File: config.mk
export PLATFORM = ihp-sg13g2
export DESIGN_NAME = console_rx_flat
export DESIGN_NICKNAME = d
export VERILOG_FILES = /design/src/rtl/console_rx_if.sv /design/src/rtl/console_rx.sv /design/src/flat_wrapper.sv
export SDC_FILE = /design/constraint.sdc
export NUM_CORES = 1
export LEC_CHECK = 0
export ABC_AREA = 1
export ABC_CLOCK_PERIOD_IN_PS = 4000
export BUFFER_PORTS_ARGS = -buffer_cell sg13g2_buf_2
export CAP_MARGIN = 10
export CORE_MARGIN = 20
export CORE_UTILIZATION = 55
export DETAILED_ROUTE_END_ITERATION = 10
export GPL_ROUTABILITY_DRIVEN = 0
export GPL_TIMING_DRIVEN = 0
export PLACE_DENSITY_LB_ADDON = 0.12
export SYNTH_ARGS = -nofsm -noshare
export SYNTH_HDL_FRONTEND = slang
export SYNTH_SLANG_ARGS = --single-unit
File: constraint.sdc
create_clock -name clk -period 4 [get_ports clk]
set_input_delay 0.2 -clock clk [delete_from_list [all_inputs] [get_ports clk]]
set_output_delay 0.2 -clock clk [all_outputs]
set_load 0.005 [all_outputs]
File: src/rtl/console_rx_if.sv
// CPU-side register bus of the console receiver: divider access, data pop and
// the sticky error flags.
interface console_rx_if;
   logic        div_we;
   logic [31:0] div_di;
   logic [31:0] div_do;
   logic        dat_re;
   logic [31:0] dat_do;
   logic        dat_valid;
   logic        overrun;
   logic        frame_err;
   logic        err_clr;

   modport master (
      output div_we, div_di, dat_re, err_clr,
      input  div_do, dat_do, dat_valid, overrun, frame_err
   );

   modport slave (
      input  div_we, div_di, dat_re, err_clr,
      output div_do, dat_do, dat_valid, overrun, frame_err
   );
endinterface

File: src/rtl/console_rx.sv
// 8N1 serial receiver with programmable bit divider and a small byte FIFO that
// the CPU pops one entry at a time.
module console_rx #(
   parameter int unsigned DEFAULT_DIV = 53333,
   parameter int unsigned FIFO_AW     = 2
) (
   input  logic         clk,
   input  logic         reset,
   input  logic         ser_rx,
   console_rx_if.slave  bus
);

   localparam int unsigned DEPTH = 1 << FIFO_AW;

   typedef enum logic [2:0] {IDLE, START, DATA, STOP, BREAK} state_t;

   state_t        state, state_next;
   logic          sync1, rxs;
   logic [31:0]   div_reg, bit_div, eff_div, cnt;
   logic [2:0]    bit_idx;
   logic [7:0]    shreg;
   logic          load_start, load_bit, shift_en, push, frame_set;

   logic [7:0]         mem [DEPTH];
   logic [FIFO_AW:0]   wr_ptr, rd_ptr;
   logic               full, empty, pop, push_ok, ovr_set;
   logic               overrun_q, frame_err_q;

   always_ff @(posedge clk) begin
      if (reset) begin
         sync1 <= 1'b1;
         rxs   <= 1'b1;
      end else begin
         sync1 <= ser_rx;
         rxs   <= sync1;
      end
   end

   always_ff @(posedge clk) begin
      if (reset) div_reg <= DEFAULT_DIV;
      else if (bus.div_we) div_reg <= bus.div_di;
   end

   // Divisors below 2 would leave no room for a mid-bit start sample.
   assign eff_div = (div_reg < 32'd2) ? 32'd2 : div_reg;

   always_ff @(posedge clk) begin
      if (reset) state <= IDLE;
      else       state <= state_next;
   end

   always_comb begin
      state_next = state;
      load_start = 1'b0;
      load_bit   = 1'b0;
      shift_en   = 1'b0;
      push       = 1'b0;
      frame_set  = 1'b0;
      case (state)
         IDLE: begin
            if (!rxs) begin
               state_next = START;
               load_start = 1'b1;
            end
         end
         START: begin
            if (cnt == 32'd0) begin
               if (rxs) state_next = IDLE;
               else begin
                  state_next = DATA;
                  load_bit   = 1'b1;
               end
            end
         end
         DATA: begin
            if (cnt == 32'd0) begin
               shift_en = 1'b1;
               load_bit = 1'b1;
               if (bit_idx == 3'd7) state_next = STOP;
            end
         end
         STOP: begin
            if (cnt == 32'd0) begin
               if (rxs) begin
                  push       = 1'b1;
                  state_next = IDLE;
               end else begin
                  frame_set  = 1'b1;
                  state_next = BREAK;
               end
            end
         end
         BREAK: begin
            if (rxs) state_next = IDLE;
         end
         default: state_next = IDLE;
      endcase
   end

   always_ff @(posedge clk) begin
      if (reset) begin
         bit_div <= 32'd2;
         cnt     <= 32'd0;
         bit_idx <= 3'd0;
         shreg   <= 8'd0;
      end else begin
         if (load_start) begin
            bit_div <= eff_div;
            cnt     <= (eff_div >> 1) - 32'd1;
         end else if (load_bit) begin
            cnt <= bit_div - 32'd1;
         end else if (cnt != 32'd0) begin
            cnt <= cnt - 32'd1;
         end
         if (state == START) bit_idx <= 3'd0;
         else if (shift_en)  bit_idx <= bit_idx + 3'd1;
         if (shift_en) shreg <= {rxs, shreg[7:1]};
      end
   end

   assign empty   = (wr_ptr == rd_ptr);
   assign full    = (wr_ptr[FIFO_AW] != rd_ptr[FIFO_AW]) &&
                    (wr_ptr[FIFO_AW-1:0] == rd_ptr[FIFO_AW-1:0]);
   assign pop     = bus.dat_re && !empty;
   // A simultaneous pop frees the slot a full-FIFO push needs.
   assign push_ok = push && (!full || pop);
   assign ovr_set = push && full && !pop;

   always_ff @(posedge clk) begin
      if (reset) begin
         wr_ptr <= '0;
         rd_ptr <= '0;
      end else begin
         if (push_ok) wr_ptr <= wr_ptr + 1'b1;
         if (pop)     rd_ptr <= rd_ptr + 1'b1;
      end
   end

   always_ff @(posedge clk) begin
      if (push_ok) mem[wr_ptr[FIFO_AW-1:0]] <= shreg;
   end

   always_ff @(posedge clk) begin
      if (reset) begin
         overrun_q   <= 1'b0;
         frame_err_q <= 1'b0;
      end else begin
         if (ovr_set)          overrun_q <= 1'b1;
         else if (bus.err_clr) overrun_q <= 1'b0;
         if (frame_set)        frame_err_q <= 1'b1;
         else if (bus.err_clr) frame_err_q <= 1'b0;
      end
   end

   assign bus.div_do    = div_reg;
   assign bus.dat_valid = !empty;
   assign bus.dat_do    = empty ? 32'hFFFF_FFFF : {24'd0, mem[rd_ptr[FIFO_AW-1:0]]};
   assign bus.overrun   = overrun_q;
   assign bus.frame_err = frame_err_q;

endmodule

File: src/flat_wrapper.sv
// flat-port wrapper written by rule: the top's interface ports become plain ports
module console_rx_flat 
#(
   parameter int unsigned DEFAULT_DIV = 53333,
   parameter int unsigned FIFO_AW     = 2
)
  (clk, reset, ser_rx, bus_div_we, bus_div_di, bus_dat_re, bus_err_clr, bus_div_do, bus_dat_do, bus_dat_valid, bus_overrun, bus_frame_err);
  console_rx_if bus_i ();
  input  logic clk;
  input  logic reset;
  input  logic ser_rx;
  input wire logic [$bits(bus_i.div_we)-1:0] bus_div_we;
  input wire logic [$bits(bus_i.div_di)-1:0] bus_div_di;
  input wire logic [$bits(bus_i.dat_re)-1:0] bus_dat_re;
  input wire logic [$bits(bus_i.err_clr)-1:0] bus_err_clr;
  output wire logic [$bits(bus_i.div_do)-1:0] bus_div_do;
  output wire logic [$bits(bus_i.dat_do)-1:0] bus_dat_do;
  output wire logic [$bits(bus_i.dat_valid)-1:0] bus_dat_valid;
  output wire logic [$bits(bus_i.overrun)-1:0] bus_overrun;
  output wire logic [$bits(bus_i.frame_err)-1:0] bus_frame_err;
  assign bus_i.div_we = bus_div_we;
  assign bus_i.div_di = bus_div_di;
  assign bus_i.dat_re = bus_dat_re;
  assign bus_i.err_clr = bus_err_clr;
  assign bus_div_do = bus_i.div_do;
  assign bus_dat_do = bus_i.dat_do;
  assign bus_dat_valid = bus_i.dat_valid;
  assign bus_overrun = bus_i.overrun;
  assign bus_frame_err = bus_i.frame_err;
  console_rx #(.DEFAULT_DIV(DEFAULT_DIV), .FIFO_AW(FIFO_AW)) u_core (.clk(clk), .reset(reset), .ser_rx(ser_rx), .bus(bus_i));
endmodule
Yosys cells after proc, flatten, opt, wreduce, memory -nomap -nowiden. Memory sizes are Yosys's and may differ from the RTL's. A register that Yosys moved wholly into a read port is not among the register bits. Index checks and enable logic that the tools add are counted.

Magnitude comparators: 1. Muxes and demuxes: 31. Reduce and logical (&&, ||, !) cells: 17. Equality and inequality tests: 14. $add $sub $neg: 6.

Operators by type and width (count): $mux W32 (5); $sub A32 B1 Y32 const B (2); $logic_not A32 Y1 (1); $lt A32 B2 Y1 const B (1); $reduce_bool A32 Y1 (1); $sub A31 B1 Y32 const B (1); $mux W3 (7); $pmux W3 S5 (1); $mux W1 (14); $ne A2 B1 Y1 const B (5); $add A3 B1 Y3 const B (3); $eq A3 B2 Y1 const B (2); $eq A3 B3 Y1 const B (2); $mux W2 (3); $reduce_and A6 Y1 (1); $logic_and A1 B1 Y1 (5); $reduce_bool A2 Y1 (2); $eq A3 B1 Y1 const B (1); $eq A3 B3 Y1 (1); $logic_not A1 Y1 (3); $logic_not A3 Y1 (1); $reduce_bool A3 Y1 (1); $eq A2 B2 Y1 (1); $ne A2 B2 Y1 const B (1); other kinds (4) (4).

Memories kept: 1. Register bits after elaboration: 120. Input port bits: 38. Output and inout bits: 67. Logic and storage cells: 82. Bits in writable memories: 32.

Memory list: u_core.mem (depth 4, width 8, rd ports 1, clocked after memory_dff 1, write ports 1, line console_rx.sv:24) `logic [7:0] mem [DEPTH];`.

Depth between registers and ports, before layout. Gate-level depths: netlist of the first run.

Depth in word-level cells: 7. Gate-level depth with buffers: 22. Depth with buffers taken out: 21.

Least setup slack after synthesis of the first run. No wires, ideal clock.

Path kind: register to register. Start point: reg u_core.state[0]. End point: reg u_core.cnt[29]. Cell stages (with the launch flop): 22. Setup slack: 1.811 ns. Period minus slack after synthesis: 2.189 ns. Library setup time: 0.126 ns. Buffers on the path: 3. Data required time: 3.874 ns. Arrival time: 2.063 ns. Path through: dfrbpq_1 inv_2 nor2_1 nand2_1 o21ai_1 buf_4 nand2_1 buf_8 inv_2 a21oi_1 nor2_1 nor2_2 nand4_1 nor3_2 nand4_1 nor3_2 nand4_1 buf_4 nor3_2 nand2_1 nand2_1 a21oi_1.

Cells in the longest elaborated chain, start to end: 4. Elaborated cells on any way between the ends: 8. Classes of those cells: eq/ne (2); mux (4); reduce/logical (2).

Ends and longest elaborated chain: from (decl) (line console_rx.sv:17) `state_t state, state_next;`; from (signal assigned) (line console_rx.sv:49) `else state <= state_next;`; $eq A3 B2 Y1 / $eq A3 B1 Y1 (equally long branches) (line console_rx.sv:59) `case (state)`; $pmux W1 S2 (line console_rx.sv:59); $mux W32 (line console_rx.sv:110) `end else if (load_bit) begin`; $mux W32 (line console_rx.sv:107) `if (load_start) begin`; to (signal assigned) (line console_rx.sv:109) `cnt <= (eff_div >> 1) - 32'd1;`; to (signal assigned) (line console_rx.sv:111) `cnt <= bit_div - 32'd1;`; to (signal assigned) (line console_rx.sv:113) `cnt <= cnt - 32'd1;`; to (decl) (line console_rx.sv:19) `logic [31:0] div_reg, bit_div, eff_div, cnt;`.

Several ways; a longest one is shown, not always the timed one. A chain may end at the register's enable or synchronous reset.

Final worst setup path of the first run.
Start point: reg u_core.rxs. End point: reg u_core.cnt[12].

Cells in the longest elaborated chain, start to end: 5. Elaborated cells on any way between the ends: 7. Classes of those cells: mux (6); reduce/logical (1).

Ends and longest elaborated chain: from (decl) (line console_rx.sv:18) `logic sync1, rxs;`; from (signal assigned) (line console_rx.sv:35) `rxs <= sync1;`; $mux W1 * (line console_rx.sv:61, console_rx.sv:68); $mux W1; $pmux W1 S2 (line console_rx.sv:59); $mux W32 (line console_rx.sv:110); $mux W32 (line console_rx.sv:107).

Mark *: on every way between the ends. The rest lies on a longest branch, timed or not.

==> flow_metrics.env, run 1 <==
export IMPL_cts_buffers_inserted=49
export IMPL_drv_cap=0
export IMPL_fp_dieH_um=200
export IMPL_tns_ns=0
export IMPL_clk_pin_slew_ns=0.03
export IMPL_core_area_mm2=0.0248
export IMPL_drcViolationCount=0
export IMPL_timing_rr_start="u_core.rxs"
export IMPL_worst_r2r_path_depth=24
export IMPL_status="finished with violations"
export IMPL_dpl_hpwl_um=24700
export IMPL_min_period_ns=3.64
export IMPL_min_to="u_core.bus.div_do[12]"
export IMPL_hp_class="input port to flip-flop"
export IMPL_tap_cells=0
export IMPL_port_buffer_count=102
export IMPL_critPathTopFamily="buffers and inverters"
export IMPL_arrival_ns=3.89
export IMPL_fillCellCount=1213
export IMPL_powerDensity_mw_per_mm2=277
export IMPL_max_freq_mhz=275
export IMPL_area_growth_pct=28.0
export IMPL_ios=105
export IMPL_finalHoldViolations=0
export IMPL_critPathKind="flip-flop to flip-flop"
export IMPL_postCtsSetupBuffers=0
export IMPL_grt_ovfl_total=0
export IMPL_ys_warn_count=1
export IMPL_min_path_cells=3
export IMPL_maxSlewHeadroom_pct=88.0
export IMPL_die_area_mm2=0.0402
export IMPL_die_width_um=200
export IMPL_maxSlewViolCount=0
export IMPL_grt_usage_pct=10.5
export IMPL_path_common_cell="buf_1"
export IMPL_cts_buffer_depth=3
export IMPL_cp_start_kind="flip-flop"
export IMPL_cts_tree="done"
export IMPL_synth_seq_area_share_pct=53.3
export IMPL_diodes=0
export IMPL_routedWlPerCell_um=23.4
export IMPL_htreeDepth=5
export IMPL_cts_root_buf="buf_8"
export IMPL_required_ns=4.24
export IMPL_critical_path_slowest_cell="buf_1"
export IMPL_finalCritPeriodShare_pct=91.1
export IMPL_finalNetCount=1363
export IMPL_min_from="bus_div_di[12]"
export IMPL_r2r_end="u_core.cnt[12]"
export IMPL_vias=6960
export IMPL_grt_max_degree=17
export IMPL_synthTopCellsByCount="154 x dfrbpq_1, 123 x inv_1, 122 x a21oi_1, 114 x nand2_1, 107 x nor2_1"
export IMPL_cp_num_buf_inv=19
export IMPL_synth_top_area_cell="dfrbpq_1"
export IMPL_ys_flop_type="dfrbpq_1"
export IMPL_cp_depth=24
export IMPL_cts_sinks=154
export IMPL_worstSkewPairLatency_ns=0.37
export IMPL_synthCells=968
export IMPL_p_leak_nw=512
export IMPL_skew_ns=0.00733
export IMPL_avgSynthCellArea_um2=14.6
export IMPL_path_max_fanout=8
export IMPL_crit_chain="nor2_1 > inv_1 > nor2_2 > buf_8 > buf_1 > inv_8 > buf_4 > buf_1 > buf_1 > buf_1 > buf_1 > buf_1 > buf_1 > buf_1 > buf_1 > buf_1 > buf_1 > buf_1 > nand2_1 > o21ai_1 > buf_1 > buf_1 > buf_1 > nor2_1"
export IMPL_synth_area_leaders="dfrbpq_1 53%, a21oi_1 7.8%, o21ai_1 6.2%"
export IMPL_drt_vias_per_instance=5.24
export IMPL_drt_antenna_violating_nets=0
export IMPL_drt_total_wl_um=31100
export IMPL_layout_drive_gt1_share_pct=13.1
export IMPL_end_kind="flip-flop"
export IMPL_ys_seq_elements=154
export IMPL_rows=41
export IMPL_grt_pass1_wl_um=47900
export IMPL_slowest_delay_ns=0.23
export IMPL_reg2reg_setup_slack_ns=0.36
export IMPL_grt_pass1_vias=7143
export IMPL_final_util_pct=73.2
export IMPL_ir_drop_mv=3.67
export IMPL_tightest_slew_ns=0.302
export IMPL_synth_area_mm2=0.0142
export IMPL_initial_core_util_pct=57.2
export IMPL_antenna_found_initial=0
export IMPL_drv_fanout=1
export IMPL_synth_cell_types=30
export IMPL_synthDominantCellAreaShare_pct=53.3
export IMPL_synth_most_common_cell="dfrbpq_1"
export IMPL_finalSetupViolations=0
export IMPL_violations="max-fanout violations"
export IMPL_drt_iter0_drc=396
export IMPL_rsz0062_at_grt="no"
export IMPL_first_pass_iters=5
area by class of cell:
| class | instances | area (µm²) | share of cell area [%] |
|---|---|---|---|
| plain buffers | 101 | 795 | 4.38 |
| clock buffers | 49 | 1500 | 8.30 |
| clock inverters | 6 | 32.7 | 0.180 |
| inverters | 127 | 709 | 3.91 |
| multi-input cells | 585 | 5100 | 28.1 |
| flip-flops and latches | 154 | 7540 | 41.6 |
| tie cells | 154 | 1120 | 6.17 |
| repair buffers | 153 | 1320 | 7.30 |
worst max path at each step:
stage / start / end / slack, ns
3_5_place_dp: u_core.rxs / u_core.cnt[18] / 0.43
2_1_floorplan: u_core.state[0] / u_core.cnt[29] / 1.81
5_1_grt: u_core.rxs / u_core.cnt[0] / 0.10
6_report: u_core.rxs / u_core.cnt[12] / 0.36
4_1_cts: u_core.rxs / u_core.cnt[12] / 0.41
3_3_place_gp: u_core.rxs / u_core.cnt[27] / 1.33
per-layer routing:
layer	part of all wire (%)	GRT usage, %	up-vias	routed length [µm]
Metal3	48	18.4	126	14800
Metal5	0	0	-	0
Metal4	2.3	0	0	715
Metal1	-	-	3760	-
Metal2	50	24.3	3074	15600
layout by cell type (no fill, tap or decap), types with 16 or more instances in the layout:
master | Yosys | layout
dfrbpq_1 | 154 | 154
tiehi | 1 | 154
buf_1 | 95 | 143
inv_1 | 123 | 129
a21oi_1 | 122 | 122
nand2_1 | 114 | 114
nor2_1 | 107 | 107
buf_2 | 0 | 102
o21ai_1 | 96 | 96
nand3_1 | 39 | 39
buf_8 | 2 | 35
nand2b_1 | 27 | 27
buf_16 | 0 | 16
worst reg2reg max path, stage by stage, from the launching register on:
cell and delay [ns]:
dfrbpq_1 0.22, nor2_1 0.07, inv_1 0.04, nor2_2 0.04, buf_8 0.07, buf_1 0.20
inv_8 0.07, buf_4 0.10, buf_1 0.16, buf_1 0.16, buf_1 0.18, buf_1 0.15
buf_1 0.21, buf_1 0.15, buf_1 0.21, buf_1 0.14, buf_1 0.16, buf_1 0.14
buf_1 0.23, nand2_1 0.10, o21ai_1 0.14, buf_1 0.14, buf_1 0.13, buf_1 0.23
nor2_1 0.08
state kept, by name, indices dropped and copies added, names as in the netlist, named ones only:
signal                count
u_core.bit_div           32
u_core.bus.div_do        32
u_core.cnt               32
u_core.mem               32
u_core.shreg              8
u_core.bit_idx            3
u_core.rd_ptr             3
u_core.state              3
u_core.wr_ptr             3
u_core.bus.frame_err      1
u_core.bus.overrun        1
u_core.rxs                1
u_core.sync1              1
kinds of logic after synthesis:
kind of cell	Yosys count	synth area share [%]
simple gates	339	19.3
compound gates	235	15.6
buf+inv	228	10.6
flops	154	53.3
xor+xnor	11	1.13
other cells	1	0.0513
what timing repair did:
| item | 4_1_cts | 5_1_grt |
|---|---|---|
| endpoints found under the hold margin | 3 | 0 |
| endpoints found under the setup margin | 0 | 0 |
| resized for setup | 0 | 0 |
| hold buffers | 3 | 0 |
stage by stage:
stage          hold WS (ns)  total power [mW]  cell area (µm²)  setup slack (ns)  cells
6_report             0.0376              5.01            18100             0.358   1329
5_1_grt              0.0114              5.21            18100             0.101   1329
4_1_cts              0.0143              5.01            18100             0.410   1329
3_5_place_dp          0.267              3.28            16500             0.429   1271
3_3_place_gp          0.256              3.24            16200              1.33   1223
2_1_floorplan         0.253              3.03            15300              1.81   1121
report_power, final:
group	switching, mW	total, mW	internal [mW]
logic	0.553	0.890	0.336
registers	0.0677	2.40	2.33
clock network	0.534	1.72	1.19
total	1.16	5.01	3.86
Note: power is estimated with default switching activity, not from simulation.
==> run 2: changes to the inputs <==
--- a/config.mk
+++ b/config.mk
@@ -15,6 +15,7 @@
 export GPL_ROUTABILITY_DRIVEN = 0
 export GPL_TIMING_DRIVEN = 0
 export PLACE_DENSITY_LB_ADDON = 0.12
+export SKIP_LAST_GASP = 1
 export SYNTH_ARGS = -nofsm -noshare
 export SYNTH_HDL_FRONTEND = slang
 export SYNTH_SLANG_ARGS = --single-unit
==> constraint.sdc (replaced) <==
create_clock -name clk -period 4 [get_ports clk]
set_input_delay 0.8 -clock clk [delete_from_list [all_inputs] [get_ports clk]]
set_output_delay 0.8 -clock clk [all_outputs]
set_load 0.005 [all_outputs]
==> run 2 against run 1 <==
Largest cell class unchanged. Critical path depth is the same. The run still ends with max-fanout violations unresolved. Largest power group unchanged. Clock skew hardly changed. Cell count fell by 0.23%. Cell area down 0.27%.
==> flow_metrics.env, run 2 (synthesized netlist as in run 1, its figures left out) <==
export IMPL_finalSetupViolations=0
export IMPL_maxSlewHeadroom_pct=87.9
export IMPL_arrival_ns=3.85
export IMPL_max_freq_mhz=277
export IMPL_final_cell_mix="154 x dfrbpq_1, 154 x tiehi, 143 x buf_1"
export IMPL_tightest_slew_ns=0.304
export IMPL_hp_class="flip-flop to flip-flop"
export IMPL_powerDensity_mw_per_mm2=277
export IMPL_finalHoldViolations=0
export IMPL_ios=105
export IMPL_min_period_ns=3.61
export IMPL_drv_fanout=1
export IMPL_dpl_hpwl_um=24700
export IMPL_required_ns=4.24
export IMPL_cts_hold_buf=0
export IMPL_p_leak_nw=514
export IMPL_die_width_um=200
export IMPL_tns_ns=0
export IMPL_timing_rr_start="u_core.rxs"
export IMPL_antenna_found_initial=0
export IMPL_drt_antenna_violating_nets=0
export IMPL_finalCritPeriodShare_pct=90.3
export IMPL_path_max_fanout=8
export IMPL_cp_startpoint="u_core.rxs"
export IMPL_grt_max_degree=17
export IMPL_grt_pass1_wl_um=47800
export IMPL_first_pass_iters=4
export IMPL_fp_dieH_um=200
export IMPL_core_area_mm2=0.0248
export IMPL_initial_core_util_pct=57.2
export IMPL_min_from="u_core.sync1"
export IMPL_place_inst=1271
export IMPL_drv_cap=0
export IMPL_rsz0062_at_grt="no"
export IMPL_rows=41
export IMPL_r2r_end="u_core.cnt[12]"
export IMPL_worstSkewPairLatency_ns=0.37
export IMPL_cp_start_kind="flip-flop"
export IMPL_ir_drop_mv=3.67
export IMPL_end_kind="flip-flop"
export IMPL_final_util_pct=73.0
export IMPL_clk_pin_slew_ns=0.03
export IMPL_drt_iter0_drc=398
export IMPL_layout_drive_gt1_share_pct=13.1
export IMPL_grt_usage_pct=10.5
export IMPL_status="finished with violations"
export IMPL_drt_vias_per_instance=5.23
export IMPL_diodes=0
export IMPL_worst_r2r_path_depth=24
export IMPL_cts_buffers_inserted=49
export IMPL_stdcell_count=1326
export IMPL_cts_root_buf="buf_8"
export IMPL_cts_buffer_depth=3
export IMPL_grt_ovfl_total=0
export IMPL_routedWlPerCell_um=23.4
export IMPL_postCtsSetupBuffers=0
export IMPL_maxSlewViolCount=0
export IMPL_min_to="u_core.rxs"
export IMPL_reg2reg_setup_slack_ns=0.39
export IMPL_vias=6930
export IMPL_skew_ns=0.00690
export IMPL_port_buffer_count=102
export IMPL_cts_tree="done"
export IMPL_htreeDepth=5
export IMPL_cts_sinks=154
export IMPL_drcViolationCount=0
export IMPL_finalNetCount=1360
export IMPL_cts_resized=0
export IMPL_fillCellCount=1217
export IMPL_critPathKind="flip-flop to flip-flop"
export IMPL_violations="max-fanout violations"
export IMPL_drt_total_wl_um=31100
export IMPL_min_path_cells=1
export IMPL_tap_cells=0
export IMPL_grt_pass1_vias=7133
export IMPL_area_growth_pct=27.7
export IMPL_die_area_mm2=0.0402
[run 2: where the power goes]
| group | switching (mW) | total, mW | internal (mW) |
|---|---|---|---|
| registers | 0.0676 | 2.40 | 2.33 |
| logic | 0.551 | 0.885 | 0.335 |
| clock network | 0.534 | 1.72 | 1.19 |
[run 2: cell type report]
type                       instances  area [µm²]  share of cell area (%)
inverter                         127         709                    3.92
buffer                           101         795                    4.40
multi-input combinational        585        5100                    28.2
timing repair buffer             150        1270                    7.05
sequential                       154        7540                    41.7
clock buffer                      49        1500                    8.32
clock inverter                     6        32.7                   0.181
tie                              154        1120                    6.18
[run 2: routing by layer]
metal   vias up  track usage [%]  routed length (µm)
Metal1     3752                -                   -
Metal2     3038             24.1               15400
Metal3      138             18.5               14800
Metal4        2                0                 822
Metal5        -                0                   1
[run 2: worst max-delay path by stage]
stage                           to  cells after the start
finish              u_core.cnt[12]                     24
floorplan           u_core.cnt[29]                     21
CTS                 u_core.cnt[12]                     24
detailed placement  u_core.cnt[18]                     24
global route         u_core.cnt[0]                     24
global placement    u_core.cnt[27]                     16
[run 2: stage by stage]
| stage | hold slack, ns | power (mW) | area, µm² | setup WS, ns |
|---|---|---|---|---|
| 6_report | 0.266 | 5.01 | 18100 | 0.389 |
| 4_1_cts | 0.271 | 5.00 | 18100 | 0.410 |
| 3_3_place_gp | 0.256 | 3.24 | 16200 | 1.33 |
| 2_1_floorplan | 0.253 | 3.03 | 15300 | 1.81 |
| 3_5_place_dp | 0.267 | 3.28 | 16500 | 0.429 |
| 5_1_grt | 0.281 | 5.21 | 18100 | 0.101 |
[run 2: critical path, stage by stage, from the launching register on]
cell,delay [ns]
dfrbpq_1,0.22
nor2_1,0.07
inv_1,0.04
nor2_2,0.04
buf_8,0.07
buf_1,0.20
inv_8,0.07
buf_4,0.10
buf_1,0.16
buf_1,0.16
buf_1,0.18
buf_1,0.15
buf_1,0.20
buf_1,0.15
buf_1,0.20
buf_1,0.14
buf_1,0.16
buf_1,0.14
buf_1,0.23
nand2_1,0.10
o21ai_1,0.14
buf_1,0.14
buf_1,0.13
buf_1,0.22
nor2_1,0.08
==> run 3: changes to the inputs <==
--- a/config.mk
+++ b/config.mk
@@ -9,8 +9,10 @@
 export ABC_CLOCK_PERIOD_IN_PS = 4000
 export BUFFER_PORTS_ARGS = -buffer_cell sg13g2_buf_2
 export CAP_MARGIN = 10
+export CELL_PAD_IN_SITES_DETAIL_PLACEMENT = 1
+export CELL_PAD_IN_SITES_GLOBAL_PLACEMENT = 1
 export CORE_MARGIN = 20
-export CORE_UTILIZATION = 55
+export CORE_UTILIZATION = 49
 export DETAILED_ROUTE_END_ITERATION = 10
 export GPL_ROUTABILITY_DRIVEN = 0
 export GPL_TIMING_DRIVEN = 0
==> run 3 against run 2 <==
The flow still finishes with violations (max-fanout violations). Maximum frequency shrank 1.7%. Sequential cell count is the same. First-iteration DRC count shrank 2.0%. Worst setup slack lost 0.062 ns. Largest cell class unchanged. Cell count is essentially flat.
==> flow_metrics.env, run 3 (synthesized netlist as in run 1, its figures left out) <==
export IMPL_grt_ovfl_total=0
export IMPL_initial_core_util_pct=50.2
export IMPL_timing_rr_start="u_core.rxs"
export IMPL_drt_antenna_violating_nets=0
export IMPL_drv_cap=0
export IMPL_min_period_ns=3.67
export IMPL_crit_chain="nor2_1 > inv_1 > nor2_2 > buf_8 > buf_1 > inv_8 > buf_4 > buf_1 > buf_1 > buf_1 > buf_1 > buf_1 > buf_1 > buf_1 > buf_1 > buf_1 > buf_1 > buf_2 > nand2_1 > o21ai_1 > buf_1 > buf_1 > buf_2 > a21oi_1"
export IMPL_required_ns=4.24
export IMPL_rsz0062_at_grt="no"
export IMPL_ir_drop_mv=4.40
export IMPL_maxSlewHeadroom_pct=86.0
export IMPL_area_growth_pct=27.7
export IMPL_path_max_fanout=8
export IMPL_worstSkewPairLatency_ns=0.37
export IMPL_critPathKind="flip-flop to flip-flop"
export IMPL_tightest_slew_ns=0.352
export IMPL_min_from="u_core.sync1"
export IMPL_die_area_mm2=0.0441
export IMPL_status="finished with violations"
export IMPL_cts_sinks=154
export IMPL_cp_start_kind="flip-flop"
export IMPL_arrival_ns=3.91
export IMPL_worst_r2r_path_depth=24
export IMPL_grt_pass1_wl_um=53700
export IMPL_drt_total_wl_um=35200
export IMPL_min_path_cells=1
export IMPL_grt_max_degree=17
export IMPL_finalHoldViolations=0
export IMPL_drt_iter0_drc=390
export IMPL_fp_dieH_um=210
export IMPL_tns_ns=0
export IMPL_p_leak_nw=582
export IMPL_port_buffer_count=102
export IMPL_finalNetCount=1359
export IMPL_dpl_hpwl_um=27500
export IMPL_finalCritPeriodShare_pct=91.8
export IMPL_finalSetupViolations=0
export IMPL_antenna_found_initial=0
export IMPL_diodes=0
export IMPL_hp_class="flip-flop to flip-flop"
export IMPL_cts_buffers_inserted=49
export IMPL_slowest_delay_ns=0.24
export IMPL_path_common_cell="buf_1"
export IMPL_r2r_end="u_core.cnt[25]"
export IMPL_skew_ns=0.00856
export IMPL_vias=7163
export IMPL_ios=105
export IMPL_maxSlewViolCount=0
export IMPL_powerDensity_mw_per_mm2=280
export IMPL_finalPower_mw=5.05
export IMPL_final_cell_mix="154 x dfrbpq_1, 154 x tiehi, 138 x buf_1"
export IMPL_core_area_mm2=0.0282
export IMPL_max_freq_mhz=272
export IMPL_cts_tree="done"
export IMPL_grt_pass1_vias=7610
export IMPL_end_kind="flip-flop"
export IMPL_reg2reg_setup_slack_ns=0.33
export IMPL_routedWlPerCell_um=26.5
export IMPL_min_to="u_core.rxs"
export IMPL_cts_root_buf="buf_8"
export IMPL_first_pass_iters=4
export IMPL_drv_fanout=1
export IMPL_violations="max-fanout violations"
export IMPL_htreeDepth=5
export IMPL_critical_path_slowest_cell="buf_1"
export IMPL_die_width_um=210
export IMPL_layout_drive_gt1_share_pct=13.4
export IMPL_rows=44
export IMPL_clk_pin_slew_ns=0.03
export IMPL_drcViolationCount=0
export IMPL_tap_cells=0
export IMPL_final_util_pct=64.2
export IMPL_cts_buffer_depth=3
export IMPL_grt_usage_pct=10.7
export IMPL_drt_vias_per_instance=5.41
## run 3: changes by cell type in the layout (fill, tap and decap cells not counted)
cell,previous run,this run
buf_1,143,138
buf_2,102,106
## run 3: area by class of cell
type	instances	area [µm²]
clock inverter	6	32.7
buffer	101	795
inverter	127	709
tie	154	1120
clock buffer	49	1500
sequential	154	7540
fill	1980	10100
timing repair buffer	149	1270
multi-input combinational	585	5100
## run 3: timing repair
item / 4_1_cts / 5_1_grt
hold buffers: 0 / 0
setup buffers: 0 / 0
endpoints found under the setup margin: 0 / 24
gates resized for setup: 0 / 4
## run 3: worst max-delay path: cells and delay by family, from the launching register on
kind                   cells  cell delay, ns
AO/OA/AOI/OAI              2            0.17
buffers and inverters     19            2.95
flip-flops                 1            0.23
AND/OR/NAND/NOR            3            0.18
## run 3: metal layers
| layer | vias to the layer above | track usage [%] | part of all wire (%) | wire [µm] |
|---|---|---|---|---|
| Metal3 | 125 | 17.2 | 46 | 16000 |
| Metal5 | - | 0 | 0.045 | 16 |
| Metal1 | 3751 | - | - | - |
| Metal2 | 3285 | 26.5 | 51 | 17900 |
| Metal4 | 2 | 0.0701 | 3.5 | 1230 |
## run 3: stage by stage
stage	worst slack, ns	hold WS [ns]	cells	instance area [µm²]
6_report	0.327	0.267	1325	18100
5_1_grt	0.0308	0.290	1325	18100
4_1_cts	0.142	0.267	1325	18100
3_5_place_dp	0.174	0.258	1270	16500
3_3_place_gp	1.23	0.255	1223	16200
2_1_floorplan	1.81	0.253	1121	15300
## run 3: power breakdown
| group | switching (mW) | internal [mW] | total [mW] |
|---|---|---|---|
| combinational | 0.583 | 0.337 | 0.920 |
| clock | 0.539 | 1.19 | 1.73 |
| sequential | 0.0714 | 2.33 | 2.40 |
## run 3: worst max path at each step
stage / start / endpoint / cells after the start
after floorplan: u_core.state[0] / u_core.cnt[29] / 21
after global placement: u_core.rxs / u_core.cnt[15] / 16
after detailed placement: u_core.rxs / u_core.cnt[27] / 24
after CTS: u_core.rxs / u_core.cnt[3] / 24
after global routing: u_core.rxs / u_core.cnt[27] / 24
final: u_core.rxs / u_core.cnt[25] / 24
